==> config.mk <==
export PLATFORM = asap7
export DESIGN_NAME = ahb2axi_bridge
export DESIGN_NICKNAME = d
export VERILOG_FILES = /design/src/rtl/ahb_axi_pkg.sv /design/src/rtl/ahb2axi_strb_gen.sv /design/src/rtl/ahb2axi_bridge.sv
export SDC_FILE = /design/constraint.sdc
export NUM_CORES = 1
export LEC_CHECK = 0
export BUFFER_PORTS_ARGS = -buffer_cell BUFx2_ASAP7_75t_R
export CAP_MARGIN = 5
export CORE_MARGIN = 0.75
export CORE_UTILIZATION = 35
export CORNER = BC
export CTS_CLUSTER_SIZE = 8
export DETAILED_ROUTE_END_ITERATION = 10
export PLACE_DENSITY = 0.67
export SETUP_SLACK_MARGIN = 40.0
export SKIP_CTS_REPAIR_TIMING = 1
export SLEW_MARGIN = 10
export SYNTH_ARGS = -nofsm -noshare
export SYNTH_HDL_FRONTEND = slang
export SYNTH_SLANG_ARGS = --single-unit
export TNS_END_PERCENT = 1
==> constraint.sdc <==
# times in ps, capacitances in fF
create_clock -name clk -period 450 [get_ports clk]
set_input_delay 67.5 -clock clk [delete_from_list [all_inputs] [get_ports clk]]
set_output_delay 67.5 -clock clk [all_outputs]
set_load 1 [all_outputs]
==> src/rtl/ahb_axi_pkg.sv <==
// Shared encodings for the AHB-Lite <-> AXI3 bridges.
//   - AHB HTRANS / HRESP codes
//   - AXI BURST / RESP codes
//   - state enum of the AHB-to-AXI bridge FSM
package ahb_axi_pkg;

   localparam logic [1:0] HtransIdle   = 2'd0;
   localparam logic [1:0] HtransBusy   = 2'd1;
   localparam logic [1:0] HtransNonseq = 2'd2;
   localparam logic [1:0] HtransSeq    = 2'd3;

   localparam logic [1:0] HrespOkay  = 2'd0;
   localparam logic [1:0] HrespError = 2'd1;

   localparam logic [1:0] AxiBurstFixed = 2'b00;
   localparam logic [1:0] AxiBurstIncr  = 2'b01;

   localparam logic [1:0] AxiRespOkay   = 2'b00;
   localparam logic [1:0] AxiRespExokay = 2'b01;
   localparam logic [1:0] AxiRespSlverr = 2'b10;
   localparam logic [1:0] AxiRespDecerr = 2'b11;

   typedef enum logic [3:0] {
      StIdle,
      StWdata,
      StWreq,
      StWrsp,
      StRreq,
      StRrsp,
      StDone,
      StErr1,
      StErr2
   } bridge_state_e;

endpackage

==> src/rtl/ahb2axi_strb_gen.sv <==
// Write-strobe generator: AHB transfer size and low address bits to a
// 32-bit AXI byte-lane strobe.
//   hsize  in  3 : AHB HSIZE (0 byte, 1 half, 2 word)
//   addr   in  2 : haddr[1:0]
//   wstrb  out 4 : byte lane enables
module ahb2axi_strb_gen (
   input  logic [2:0] hsize,
   input  logic [1:0] addr,
   output logic [3:0] wstrb
);

   always_comb begin
      wstrb = 4'hF;
      case (hsize)
         3'd0:    wstrb = 4'b0001 << addr;
         3'd1:    wstrb = 4'b0011 << {addr[1], 1'b0};
         default: wstrb = 4'hF;
      endcase
   end

endmodule

==> src/rtl/ahb2axi_bridge.sv <==
// AHB-Lite slave to AXI3 master bridge. Each accepted AHB transfer becomes one
// single-beat AXI transaction; the AHB data phase is stretched with
// ahb_hreadyout low until the AXI response returns. One transaction in flight.
//   clk, rst_n         : clock, async active-low reset
//   ahb_*              : AHB-Lite slave port (hburst not used)
//   axi_aw*/w*/b*      : AXI3 write channels (master side)
//   axi_ar*/r*         : AXI3 read channels (master side)
// All non-constant outputs come straight from flops.
module ahb2axi_bridge
   import ahb_axi_pkg::*;
#(
   parameter logic [7:0]  AXI_ID = 8'h00,
   parameter int unsigned W_ADDR = 32
) (
   input  logic              clk,
   input  logic              rst_n,
   // AHB-Lite slave
   input  logic              ahb_hsel,
   input  logic [W_ADDR-1:0] ahb_haddr,
   input  logic [1:0]        ahb_htrans,
   input  logic              ahb_hwrite,
   input  logic [2:0]        ahb_hsize,
   input  logic [31:0]       ahb_hwdata,
   input  logic              ahb_hready,
   output logic              ahb_hreadyout,
   output logic [1:0]        ahb_hresp,
   output logic [31:0]       ahb_hrdata,
   // AXI write address
   output logic [7:0]        axi_awid,
   output logic [W_ADDR-1:0] axi_awaddr,
   output logic [7:0]        axi_awlen,
   output logic [2:0]        axi_awsize,
   output logic [1:0]        axi_awburst,
   output logic              axi_awvalid,
   input  logic              axi_awready,
   // AXI write data
   output logic [7:0]        axi_wid,
   output logic [31:0]       axi_wdata,
   output logic [3:0]        axi_wstrb,
   output logic              axi_wlast,
   output logic              axi_wvalid,
   input  logic              axi_wready,
   // AXI write response
   input  logic [7:0]        axi_bid,
   input  logic [1:0]        axi_bresp,
   input  logic              axi_bvalid,
   output logic              axi_bready,
   // AXI read address
   output logic [7:0]        axi_arid,
   output logic [W_ADDR-1:0] axi_araddr,
   output logic [7:0]        axi_arlen,
   output logic [2:0]        axi_arsize,
   output logic [1:0]        axi_arburst,
   output logic              axi_arvalid,
   input  logic              axi_arready,
   // AXI read data
   input  logic [7:0]        axi_rid,
   input  logic [31:0]       axi_rdata,
   input  logic [1:0]        axi_rresp,
   input  logic              axi_rlast,
   input  logic              axi_rvalid,
   output logic              axi_rready
);

   bridge_state_e     state_q, state_d;
   logic              hreadyout_q;
   logic [1:0]        hresp_q;
   logic [31:0]       hrdata_q;
   logic [W_ADDR-1:0] addr_q;
   logic [2:0]        size_q;
   logic [31:0]       wdata_q;
   logic [3:0]        wstrb_q;
   logic              awvalid_q, wvalid_q, arvalid_q, bready_q, rready_q;

   logic              accept;
   logic [3:0]        wstrb_nxt;
   logic              unused;

   // Response ID/last and the EXOKAY bit carry no information for a single
   // outstanding single-beat transaction.
   assign unused = ^{axi_bid, axi_rid, axi_rlast, axi_bresp[0], axi_rresp[0]};

   assign accept = ahb_hsel & ahb_htrans[1] & ahb_hready & hreadyout_q;

   ahb2axi_strb_gen u_strb_gen (
      .hsize (ahb_hsize),
      .addr  (ahb_haddr[1:0]),
      .wstrb (wstrb_nxt)
   );

   always_comb begin
      state_d = state_q;
      case (state_q)
         // Every state with hreadyout high can take a new address phase.
         StIdle, StDone, StErr2: begin
            state_d = StIdle;
            if (accept) begin
               if (ahb_hsize > 3'd2)  state_d = StErr1;
               else if (ahb_hwrite)   state_d = StWdata;
               else                   state_d = StRreq;
            end
         end
         StWdata: state_d = StWreq;
         StWreq: begin
            // AW and W complete independently; leave once both are done.
            if ((!awvalid_q || axi_awready) && (!wvalid_q || axi_wready)) state_d = StWrsp;
         end
         StWrsp: if (axi_bvalid) state_d = axi_bresp[1] ? StErr1 : StDone;
         StRreq: if (axi_arready) state_d = StRrsp;
         StRrsp: if (axi_rvalid) state_d = axi_rresp[1] ? StErr1 : StDone;
         StErr1: state_d = StErr2;
         default: state_d = StIdle;
      endcase
   end

   always_ff @(posedge clk or negedge rst_n) begin
      if (!rst_n) begin
         state_q     <= StIdle;
         hreadyout_q <= 1'b1;
         hresp_q     <= HrespOkay;
         hrdata_q    <= '0;
         addr_q      <= '0;
         size_q      <= '0;
         wdata_q     <= '0;
         wstrb_q     <= '0;
         awvalid_q   <= 1'b0;
         wvalid_q    <= 1'b0;
         arvalid_q   <= 1'b0;
         bready_q    <= 1'b0;
         rready_q    <= 1'b0;
      end else begin
         state_q     <= state_d;
         hreadyout_q <= (state_d == StIdle) || (state_d == StDone) || (state_d == StErr2);
         hresp_q     <= ((state_d == StErr1) || (state_d == StErr2)) ? HrespError : HrespOkay;
         // Valids are raised entering WREQ and each held until its own ready.
         awvalid_q   <= (state_q == StWdata) || (awvalid_q && !axi_awready);
         wvalid_q    <= (state_q == StWdata) || (wvalid_q && !axi_wready);
         arvalid_q   <= (state_d == StRreq);
         bready_q    <= (state_d == StWrsp);
         rready_q    <= (state_d == StRrsp);
         if (accept) begin
            addr_q  <= ahb_haddr;
            size_q  <= ahb_hsize;
            wstrb_q <= wstrb_nxt;
         end
         if (state_q == StWdata) wdata_q <= ahb_hwdata;
         if (state_q == StRrsp && axi_rvalid) hrdata_q <= axi_rdata;
      end
   end

   assign ahb_hreadyout = hreadyout_q;
   assign ahb_hresp     = hresp_q;
   assign ahb_hrdata    = hrdata_q;

   assign axi_awid    = AXI_ID;
   assign axi_awaddr  = addr_q;
   assign axi_awlen   = 8'd0;
   assign axi_awsize  = size_q;
   assign axi_awburst = AxiBurstIncr;
   assign axi_awvalid = awvalid_q;

   assign axi_wid    = AXI_ID;
   assign axi_wdata  = wdata_q;
   assign axi_wstrb  = wstrb_q;
   assign axi_wlast  = wvalid_q;
   assign axi_wvalid = wvalid_q;

   assign axi_bready = bready_q;

   assign axi_arid    = AXI_ID;
   assign axi_araddr  = addr_q;
   assign axi_arlen   = 8'd0;
   assign axi_arsize  = size_q;
   assign axi_arburst = AxiBurstIncr;
   assign axi_arvalid = arvalid_q;

   assign axi_rready = rready_q;

endmodule

# Yosys cells after proc, flatten, opt, wreduce, memory -nomap -nowiden
# Cells that the tools add are included.
[totals]
register_bits = 114
output_inout_bits = 191
word_cells = 65
[classes]
magnitude_cmp = 1
n_eq_ne = 15
shifts = 2
n_mux = 12
n_bitwise = 3
reduce_logical = 19
[op_table]
columns = ["op", "count"]
rows = [
  ["4-bit by 3-bit == test with 1-bit output, second input constant", 8],
  ["4-bit case mux with 7 select lines", 1],
  ["4-bit 2-to-1 mux", 4],
  ["4-bit by 2-bit == test with 1-bit output, second input constant", 3],
  ["3-bit 2-to-1 mux", 3],
  ["4-bit == test, second input constant", 2],
  ["4-bit logical NOT", 2],
  ["4-bit case mux with 2 select lines", 1],
  ["1-bit logical OR", 7],
  ["4-bit by 1-bit == test with 1-bit output, second input constant", 1],
  ["1-bit logical AND", 4],
  ["1-bit logical NOT", 4],
  ["1-bit by 2-bit << shifter with 4-bit output, first input constant", 1],
  ["2-bit by 2-bit << shifter with 4-bit output, first input constant", 1],
  ["1-bit AND", 3],
  ["3-bit by 1-bit == test with 1-bit output, second input constant", 1],
  ["3-bit by 2-bit greater-than comparator with 1-bit output, second input constant", 1],
  ["3-bit logical NOT", 1],
  ["1-bit 2-to-1 mux", 3],
  ["3-bit OR reduction", 1],
]

# Longest topological paths before layout
# Gate-level depths: netlist of the first run.
[logic_depth]
depth_word = 8
depth_mapped = 7

# By module
# A second synthesis of the first run with hierarchy kept.
[hier_totals]
hier_cells = 602
hier_area_um2 = 80.438
[modules_own_cells]
columns = ["module", "n_inst", "cells_per_inst", "area_each_um2", "seq_area_each_um2"]
rows = [
  ["ahb2axi_bridge", 1, 592, 79.505, 43.215],
  ["ahb2axi_strb_gen", 1, 10, 0.933, 0.000],
]

# Least setup slack after synthesis of the first run
# OpenSTA, ideal clock, no wires.
[synth_timing]
kind = "register to register"
from = "register state_q[2]"
to = "register hrdata_q[10] (netlist: ahb_hrdata[10])"
setup_ps = 14.8
arrival_time_ps = 170.4
required_time_ps = 435.2
path_slack_ps = 264.9
stages_incl_launch_ff = 7
period_less_slack_ps = 185.1
cell_sequence = "DFFASRHQNx1 -> INVx1 -> AND4x2 -> AND2x2 -> BUFx6f -> BUFx2 -> AO21x1"
[synth_between]
elab_chain_len = 2
[synth_rtl]
columns = ["item", "line", "source"]
rows = [
  ["start: declaration", "ahb2axi_bridge.sv:65", "bridge_state_e state_q, state_d;"],
  ["start signal: assignment", "ahb2axi_bridge.sv:118", "state_q <= StIdle;"],
  ["start signal: assignment", "ahb2axi_bridge.sv:132", "state_q <= state_d;"],
  ["4-bit by 3-bit == test with 1-bit output", "ahb2axi_bridge.sv:147", "if (state_q == StRrsp && axi_rvalid) hrdata_q <= axi_rdata;"],
  ["1-bit logical AND", "ahb2axi_bridge.sv:147", ""],
  ["end signal: assignment", "ahb2axi_bridge.sv:147", ""],
  ["end: declaration", "ahb2axi_bridge.sv:68", "logic [31:0] hrdata_q;"],
]
# No other way between the ends.
# A chain may end at the register's enable or synchronous reset.

# Worst setup path in the final report of the first run
[layout_timing]
from = "register state_q[0]"
to = "register wdata_q[13] (netlist: axi_wdata[13])"
[layout_between]
elab_chain_len = 1
[layout_rtl]
columns = ["item", "line", "source"]
rows = [
  ["4-bit by 1-bit == test with 1-bit output", "ahb2axi_bridge.sv:146", "if (state_q == StWdata) wdata_q <= ahb_hwdata;"],
  ["end signal: assignment", "ahb2axi_bridge.sv:146", ""],
  ["end: declaration", "ahb2axi_bridge.sv:71", "logic [31:0] wdata_q;"],
]
# No other way between the ends.

==> impl_results.md, run 1 <==
* Most used cell, CP: INVx1
* CP Max Fanout at 34
* Number of cells on the critical path at 4
* Share of layout cells above drive strength 1 at 40.3%
* DR WL M4 at about 240 um
* PortBufs at between 200 and 300
* DIE HEIGHT at roughly 17 um
* Die area at around 280 um2
* Syn. warnings at 1
* CP top delay family: buffers and inverters
* VDD IR max at about 0.004 V
* Min Tclk post-route at between 200 and 300 ps
* Fin crit share at between 60% and 70%
* Clock insertion delay at the later pin of the skew report at around 60 ps
* Multi-input gate area at about 23 um2
* Routed wire length at roughly 1800 um
* Worst r2r path cells at 4
* GRT Total Usage at 7.99%
* Largest net degree at the start of global routing at 63
* Synth cell types at 31
* Vias in the first global route at about 5.9k
* Maximum Capacitance Violations at 0
* Hold_sp: axi_wready
* # IOs at between 300 and 400
* FF/Latch Area at around 43 um2
* Clk_skew at approximately 3.7 ps
* Number of H-tree levels at 4
* Worst-Margin Slew at between 200 and 300 ps
* Initial core utilization at between 30% and 40%
* Drt via density at between 5 and 6
* Worst-path clk slew at approximately 11 ps
* M3 wire length at 799 um
* Worst slack, placed at between 150 and 200 ps
* Dpl hpwl at ~1400 um
* Worst EP arrival at ~350 ps
* Final setup vio count at 0
* Crit path launch type: flip-flop
* CTS Sinks at roughly 110
* M2 WL at 639 um
* Core footprint at roughly 220 um2
* TritonCTS clock tree: built
* Mapped Cells at 599
* Post-DR wirelength/cell at ~1.7 um
* Max-slew violation count at 0
* Cell Pwr Density at ~19000 mW/mm2
* Nets at roughly 1.1k
* Clk root buf: BUFx4
* Clock buffer depth at 2
* End of the worst hold path: axi_wlast$_DFF_PN0_
* Placer Congestion at between 0.5 and 0.6
* CP max stage delay at 93 ps
* Die X at 16.6 um
* Mapped cell area at roughly 80 um2
* Status: completed
* Worst reg-to-reg setup slack at around 160 ps
* Vias post-DR at 5918
* Number of fill cells at between 1k and 1.5k
* Std cell rows at 55
* First-pass iteration count of the detailed router at 3
* Hold crit path type: primary input to flip-flop
* Worst flop-to-flop path startpoint: state_q[0]$_DFF_PN0_
* Final hold violation count at 0
* Synthesis-to-finish area growth at 32.8%
* Worst Path Required at ~500 ps
* R2R Path End: axi_wdata[13]$_DFFE_PN0P_
* Setup CP Type: flip-flop to flip-flop
* Setup TNS at 0 ps
* Leakage at roughly 50 nW
* Total CTS buffers at 17
* ANT cells at 0
* CP Capture Type: flip-flop
* Congestion Overflow GR at 0
* Max Fclk at 3400 MHz
* Crit path cell chain: INVx1 -> AND4x2 -> INVx1 -> AO21x1
* First-pass GRT wire length at roughly 2800 um
* Hold Crit Depth at 2
* Initial DRC Count at 96
* Routed Antenna Nets at 0
* Slowest library cell on the worst path: INVx1
* Buf+Inv Stages, Crit Path at 2
* RSZ-0062 raised after global routing: false
* Syn Area/Cell at 0.134 um2
* DRC violations left at 0
* Max-slew headroom at slightly above 20%
* Number of synthesized register bits at 114
* Slack of the critical path at 156 ps
* Post-synthesis sequential area ratio at ~54%
[worst max path at each step]
stage / endpoint / start
2_1_floorplan: ahb_hrdata[10]$_DFFE_PN0P_ / state_q[2]$_DFF_PN0_
3_3_place_gp: axi_wdata[28]$_DFFE_PN0P_ / state_q[0]$_DFF_PN0_
3_5_place_dp: axi_wdata[28]$_DFFE_PN0P_ / state_q[0]$_DFF_PN0_
4_1_cts: axi_wdata[24]$_DFFE_PN0P_ / state_q[0]$_DFF_PN0_
5_1_grt: axi_wdata[17]$_DFFE_PN0P_ / state_q[0]$_DFF_PN0_
6_report: axi_wdata[13]$_DFFE_PN0P_ / state_q[0]$_DFF_PN0_
[routing by layer]
metal | share of wire (%) | vias up | track usage (%)
M3 | 44 | 457 | 14.8
M7 | 0 | - | 0
M5 | 7.9 | 0 | 3.97
M1 | - | 2241 | -
M2 | 35 | 3036 | 16.2
M6 | 0 | 0 | 0
M4 | 13 | 184 | 4.78
[cell usage in the layout (no fill, tap or decap), types with 2 or more instances in the layout]
master,synthesis,routed
AND2x2,73,73
OR4x1,4,4
BUFx10,0,16
AND3x1,3,3
AND4x1,3,3
TIEHIx1,1,116
AO32x1,3,3
INVx3,0,2
DFFASRHQNx1,114,114
OAI21x1,3,3
NOR2x1,37,37
AND4x2,2,2
AO21x1,100,100
NAND2x1,2,2
TIELOx1,1,43
INVx1,124,124
BUFx12,0,4
OA21x2,8,8
BUFx8,0,2
BUFx6f,5,2
BUFx2,99,259
AOI21x1,4,4
INVx4,0,4
[through the flow]
stage	std cells	cell area [um2]	hold slack [ps]	power, mW	util, %
after floorplan	756	87.0	38.0	1.32	-
after global placement	1020	101	39.8	1.59	45.1
after detailed placement	1020	101	39.3	1.59	45.1
after CTS	1051	107	12.3	2.06	47.4
after global routing	1051	107	10.9	2.13	47.4
final	1051	107	13.9	2.05	47.4
[where the power goes]
group / switching, mW / leakage, nW / total, mW / internal [mW]
clock: 0.165 / 4.87 / 0.466 / 0.301
sequential: 0.0961 / 13.2 / 0.747 / 0.651
combinational: 0.383 / 31.5 / 0.834 / 0.450
total: 0.644 / 49.5 / 2.05 / 1.40
[layout make-up]
cell class	instances	share of cell area, %
clock buffer	25	4.50
inverter	124	5.09
sequential	114	40.6
clock inverter	6	0.465
timing repair buffer	260	17.9
tap	110	3.01
multi-input combinational	253	21.9
tie	159	6.53
[cell usage after synthesis]
| master | number | share of area [%] |
|---|---|---|
| AO22x1 | 1 | 0.16 |
| OA211x2 | 1 | 0.15 |
| AO221x1 | 1 | 0.18 |
| BUFx6f | 5 | 0.91 |
| OA22x2 | 1 | 0.18 |
| NOR3x1 | 1 | 0.20 |
| INVx1 | 124 | 6.8 |
| AOI211x1 | 1 | 0.22 |
| OA31x2 | 1 | 0.27 |
| AND3x1 | 3 | 0.33 |
| OR4x1 | 4 | 0.51 |
| AO32x1 | 3 | 0.44 |
| BUFx2 | 99 | 9.0 |
| OR2x2 | 1 | 0.11 |
| OA21x2 | 8 | 1.0 |
| BUFx4f | 1 | 0.15 |
| AND2x2 | 73 | 8.0 |
| BUFx3 | 1 | 0.11 |
| AOI21x1 | 4 | 0.58 |
| TIELOx1 | 1 | 0.055 |
| NOR2x1 | 37 | 4.0 |
| DFFASRHQNx1 | 114 | 54 |
| OAI21x1 | 3 | 0.44 |
| NOR2x2 | 1 | 0.18 |
| AND4x2 | 2 | 0.29 |
| AND5x1 | 1 | 0.15 |
| TIEHIx1 | 1 | 0.055 |
| OR5x1 | 1 | 0.15 |
| AO21x1 | 100 | 11 |
| AND4x1 | 3 | 0.38 |
| NAND2x1 | 2 | 0.22 |
[registers in the layout (all words and copies together) (netlist names)]
name and flops:
axi_wlast 1, ahb_hreadyout 1, axi_rready 1, axi_awvalid 1
axi_araddr 32, ahb_hresp 1, ahb_hrdata 32, axi_bready 1
axi_arvalid 1, axi_arsize 3, axi_wstrb 4, axi_wdata 32
state_q 4
[logic make-up after synthesis]
kind of cell	Yosys count	synth area share (%)
simple gates	129	14.5
buf+inv	230	16.9
other cells	2	0.109
compound gates	124	14.5
flops	114	53.9
Note: power is estimated with default switching activity, not from simulation.
==> inputs of run 2 (changes only) <==
clock period = 275 ps   (was 450 ps; I/O delays follow)
==> impl_results.md, run 2 (synthesis results as in run 1) <==
* Clock insertion delay at the later pin of the skew report at 61 ps (about the same)
* Flop pwr share at 35.9% (-0.6 points)
* First-pass iteration count of the detailed router at 4 (+1)
* Fin crit share at 81.1% (+16 points)
* DR WL M4 at 231 um (-1.7%)
* Nets at 1106 (+4.2%)
* Sw Pwr at 1.07 mW (+66%)
* Worst r2r path cells at 6 (+2)
* Max-slew violation count at 0 (unchanged)
* Sw Ratio at 31.4% (-0.093 points)
* Vias in the first global route at 5850 (-0.63%)
* Status: completed
* Worst reg-to-reg setup slack at 52 ps (-104 ps)
* Worst-Margin Slew at 142 ps (-114 ps)
* Die area at 277 um2 (unchanged)
* RSZ-0062 raised after global routing: false
* Max Fclk at 4480 MHz (+32%)
* Clk_skew at 3.57 ps (-0.153 ps)
* Crit path capture: ahb_hrdata[20]$_DFFE_PN0P_
* Leakage at 52.4 nW (+5.7%)
* CTS Sinks at 114 (unchanged)
* Max-slew headroom at 55.8% (+36 points)
* Congestion Overflow GR at 0 (unchanged)
* Clock buffer depth at 2 (unchanged)
* First-pass GRT wire length at 2850 um (about the same)
* CP Capture Type: flip-flop
* Total CTS buffers at 17 (unchanged)
* Internal at 2.34 mW (+67%)
* Most frequent cells in the layout: 297 x BUFx2, 124 x INVx1, 116 x TIEHIx1
* DIE HEIGHT at 16.6 um (unchanged)
* Buf+Inv Stages, Crit Path at 2 (unchanged)
* Worst EP arrival at 278 ps (-69 ps)
* Core footprint at 225 um2 (unchanged)
* Core Util, Final at 49.1% (+1.6 points)
* M3 wire length at 809 um (+1.3%)
* DRC violations left at 0 (unchanged)
* Initial core utilization at 35.7% (unchanged)
* TritonCTS clock tree: built
* R2R Path End: ahb_hrdata[20]$_DFFE_PN0P_
* Worst flop-to-flop path startpoint: state_q[2]$_DFF_PN0_
* M2 WL at 667 um (+4.4%)
* ANT cells at 0 (unchanged)
* Final hold violation count at 0 (unchanged)
* Largest net degree at the start of global routing at 58 (-7.9%)
* Combinational share of power at 40.7% (about the same)
* Crit path cell chain: INVx1 -> AND4x2 -> AND2x2 -> BUFx3 -> NOR2x1 -> AO21x1
* Initial DRC Count at 117 (+22%)
* Min Tclk post-route at 223 ps (-71.1 ps)
* Critical path launch point: state_q[2]$_DFF_PN0_
* Number of H-tree levels at 4 (unchanged)
* CP Max Fanout at 22 (-35%)
* Clock power frac at 23.4% (+0.6 points)
* Dpl hpwl at 1410 um (+3.3%)
* Number of fill cells at 1247 (-0.48%)
* Die X at 16.6 um (unchanged)
* VDD IR max at 0.00660 V (+65%)
* Maximum Capacitance Violations at 0 (unchanged)
* # IOs at 323 (unchanged)
* Routed Antenna Nets at 0 (unchanged)
* Setup CP Type: flip-flop to flip-flop
* Share of layout cells above drive strength 1 at 43.0% (+2.7 points)
* Most common cell after layout, fill and taps aside: BUFx2
* Crit path launch type: flip-flop
* Cell Pwr Density at 30900 mW/mm2 (+61%)
* Synthesis-to-finish area growth at 37.4%
* Number of cells on the critical path at 6 (+2)
* Setup TNS at 0 ps (unchanged)
* GRT Total Usage at 8.01% (+0.014 points)
* Worst Path Required at 330 ps (-173 ps)
* Drt via density at 5.57 (-1.1%)
* Vias post-DR at 6106 (+3.2%)
* Routed wire length at 1850 um (+1.8%)
* CP top delay family: simple AND/OR/NAND/NOR gates
* Clk root buf: BUFx4
* Placer Congestion at 0.562 (+0.54%)
* Post-DR wirelength/cell at 1.69 um (-2.4%)
* Std cell rows at 55 (unchanged)
* CP max stage delay at 57 ps (-36 ps)
* Slowest library cell on the worst path: DFFASRHQNx1
* Final setup vio count at 0 (unchanged)
* Worst-path clk slew at 11 ps (about the same)
* Hold crit path type: primary input to async pin
* PortBufs at 257 (unchanged)
==> run 2: tightest hold or removal path, stage by stage <==
cell and delay (ps):
BUFx2 10, BUFx2 15, BUFx6f 20
==> run 2: worst min-delay path by stage <==
| stage | start | end | slack [ps] |
|---|---|---|---|
| after detailed placement | axi_wstrb[1]$_DFFE_PN0P_ | axi_wstrb[1]$_DFFE_PN0P_ | 40 |
| after global placement | axi_wstrb[0]$_DFFE_PN0P_ | axi_wstrb[0]$_DFFE_PN0P_ | 40 |
| after CTS | rst_n | state_q[3]$_DFF_PN0_ | -19 |
| after global routing | ahb_haddr[26] | axi_araddr[26]$_DFFE_PN0P_ | 0.7 |
| after floorplan | rst_n | ahb_hreadyout$_DFF_PN1_ | 15 |
| final | rst_n | ahb_hresp[0]$_DFF_PN0_ | 4 |
==> run 2: power groups by stage <==
stage               clock network (mW)  logic [mW]  registers (mW)
floorplan                            0       0.959            1.21
global placement                     0        1.37            1.23
detailed placement                   0        1.38            1.23
CTS                              0.807        1.39            1.22
global route                     0.831        1.47            1.24
finish                           0.797        1.38            1.22
==> run 2: cell type report <==
cell class | count | area (um2) | share of cell area (%)
Tie cell | 159 | 6.95 | 6.31
Clock inverter | 5 | 0.423 | 0.384
Tap cell | 110 | 3.21 | 2.91
Inverter | 124 | 5.42 | 4.92
Timing Repair Buffer | 305 | 22.6 | 20.5
Sequential cell | 114 | 43.2 | 39.2
Multi-Input combinational cell | 253 | 23.3 | 21.1
Clock buffer | 26 | 5.09 | 4.62
==> run 2: metrics by stage <==
step | instances | setup WS [ps] | area, um2 | hold slack, ps | power [mW]
floorplan | 756 | 89.9 | 87.0 | 15.5 | 2.17
global placement | 1027 | 59.7 | 102 | 39.7 | 2.60
detailed placement | 1027 | 57.6 | 102 | 40.3 | 2.61
CTS | 1058 | 54.2 | 107 | -18.9 | 3.42
global route | 1096 | 45.8 | 110 | 0.663 | 3.54
finish | 1096 | 51.9 | 110 | 3.62 | 3.40
==> run 2: routing by layer <==
layer,share of wire (%),GRT usage [%]
M7,0,0
M6,0,0
M5,7.6,4.71
M4,12,4.96
M3,44,13.9
M2,36,16.5
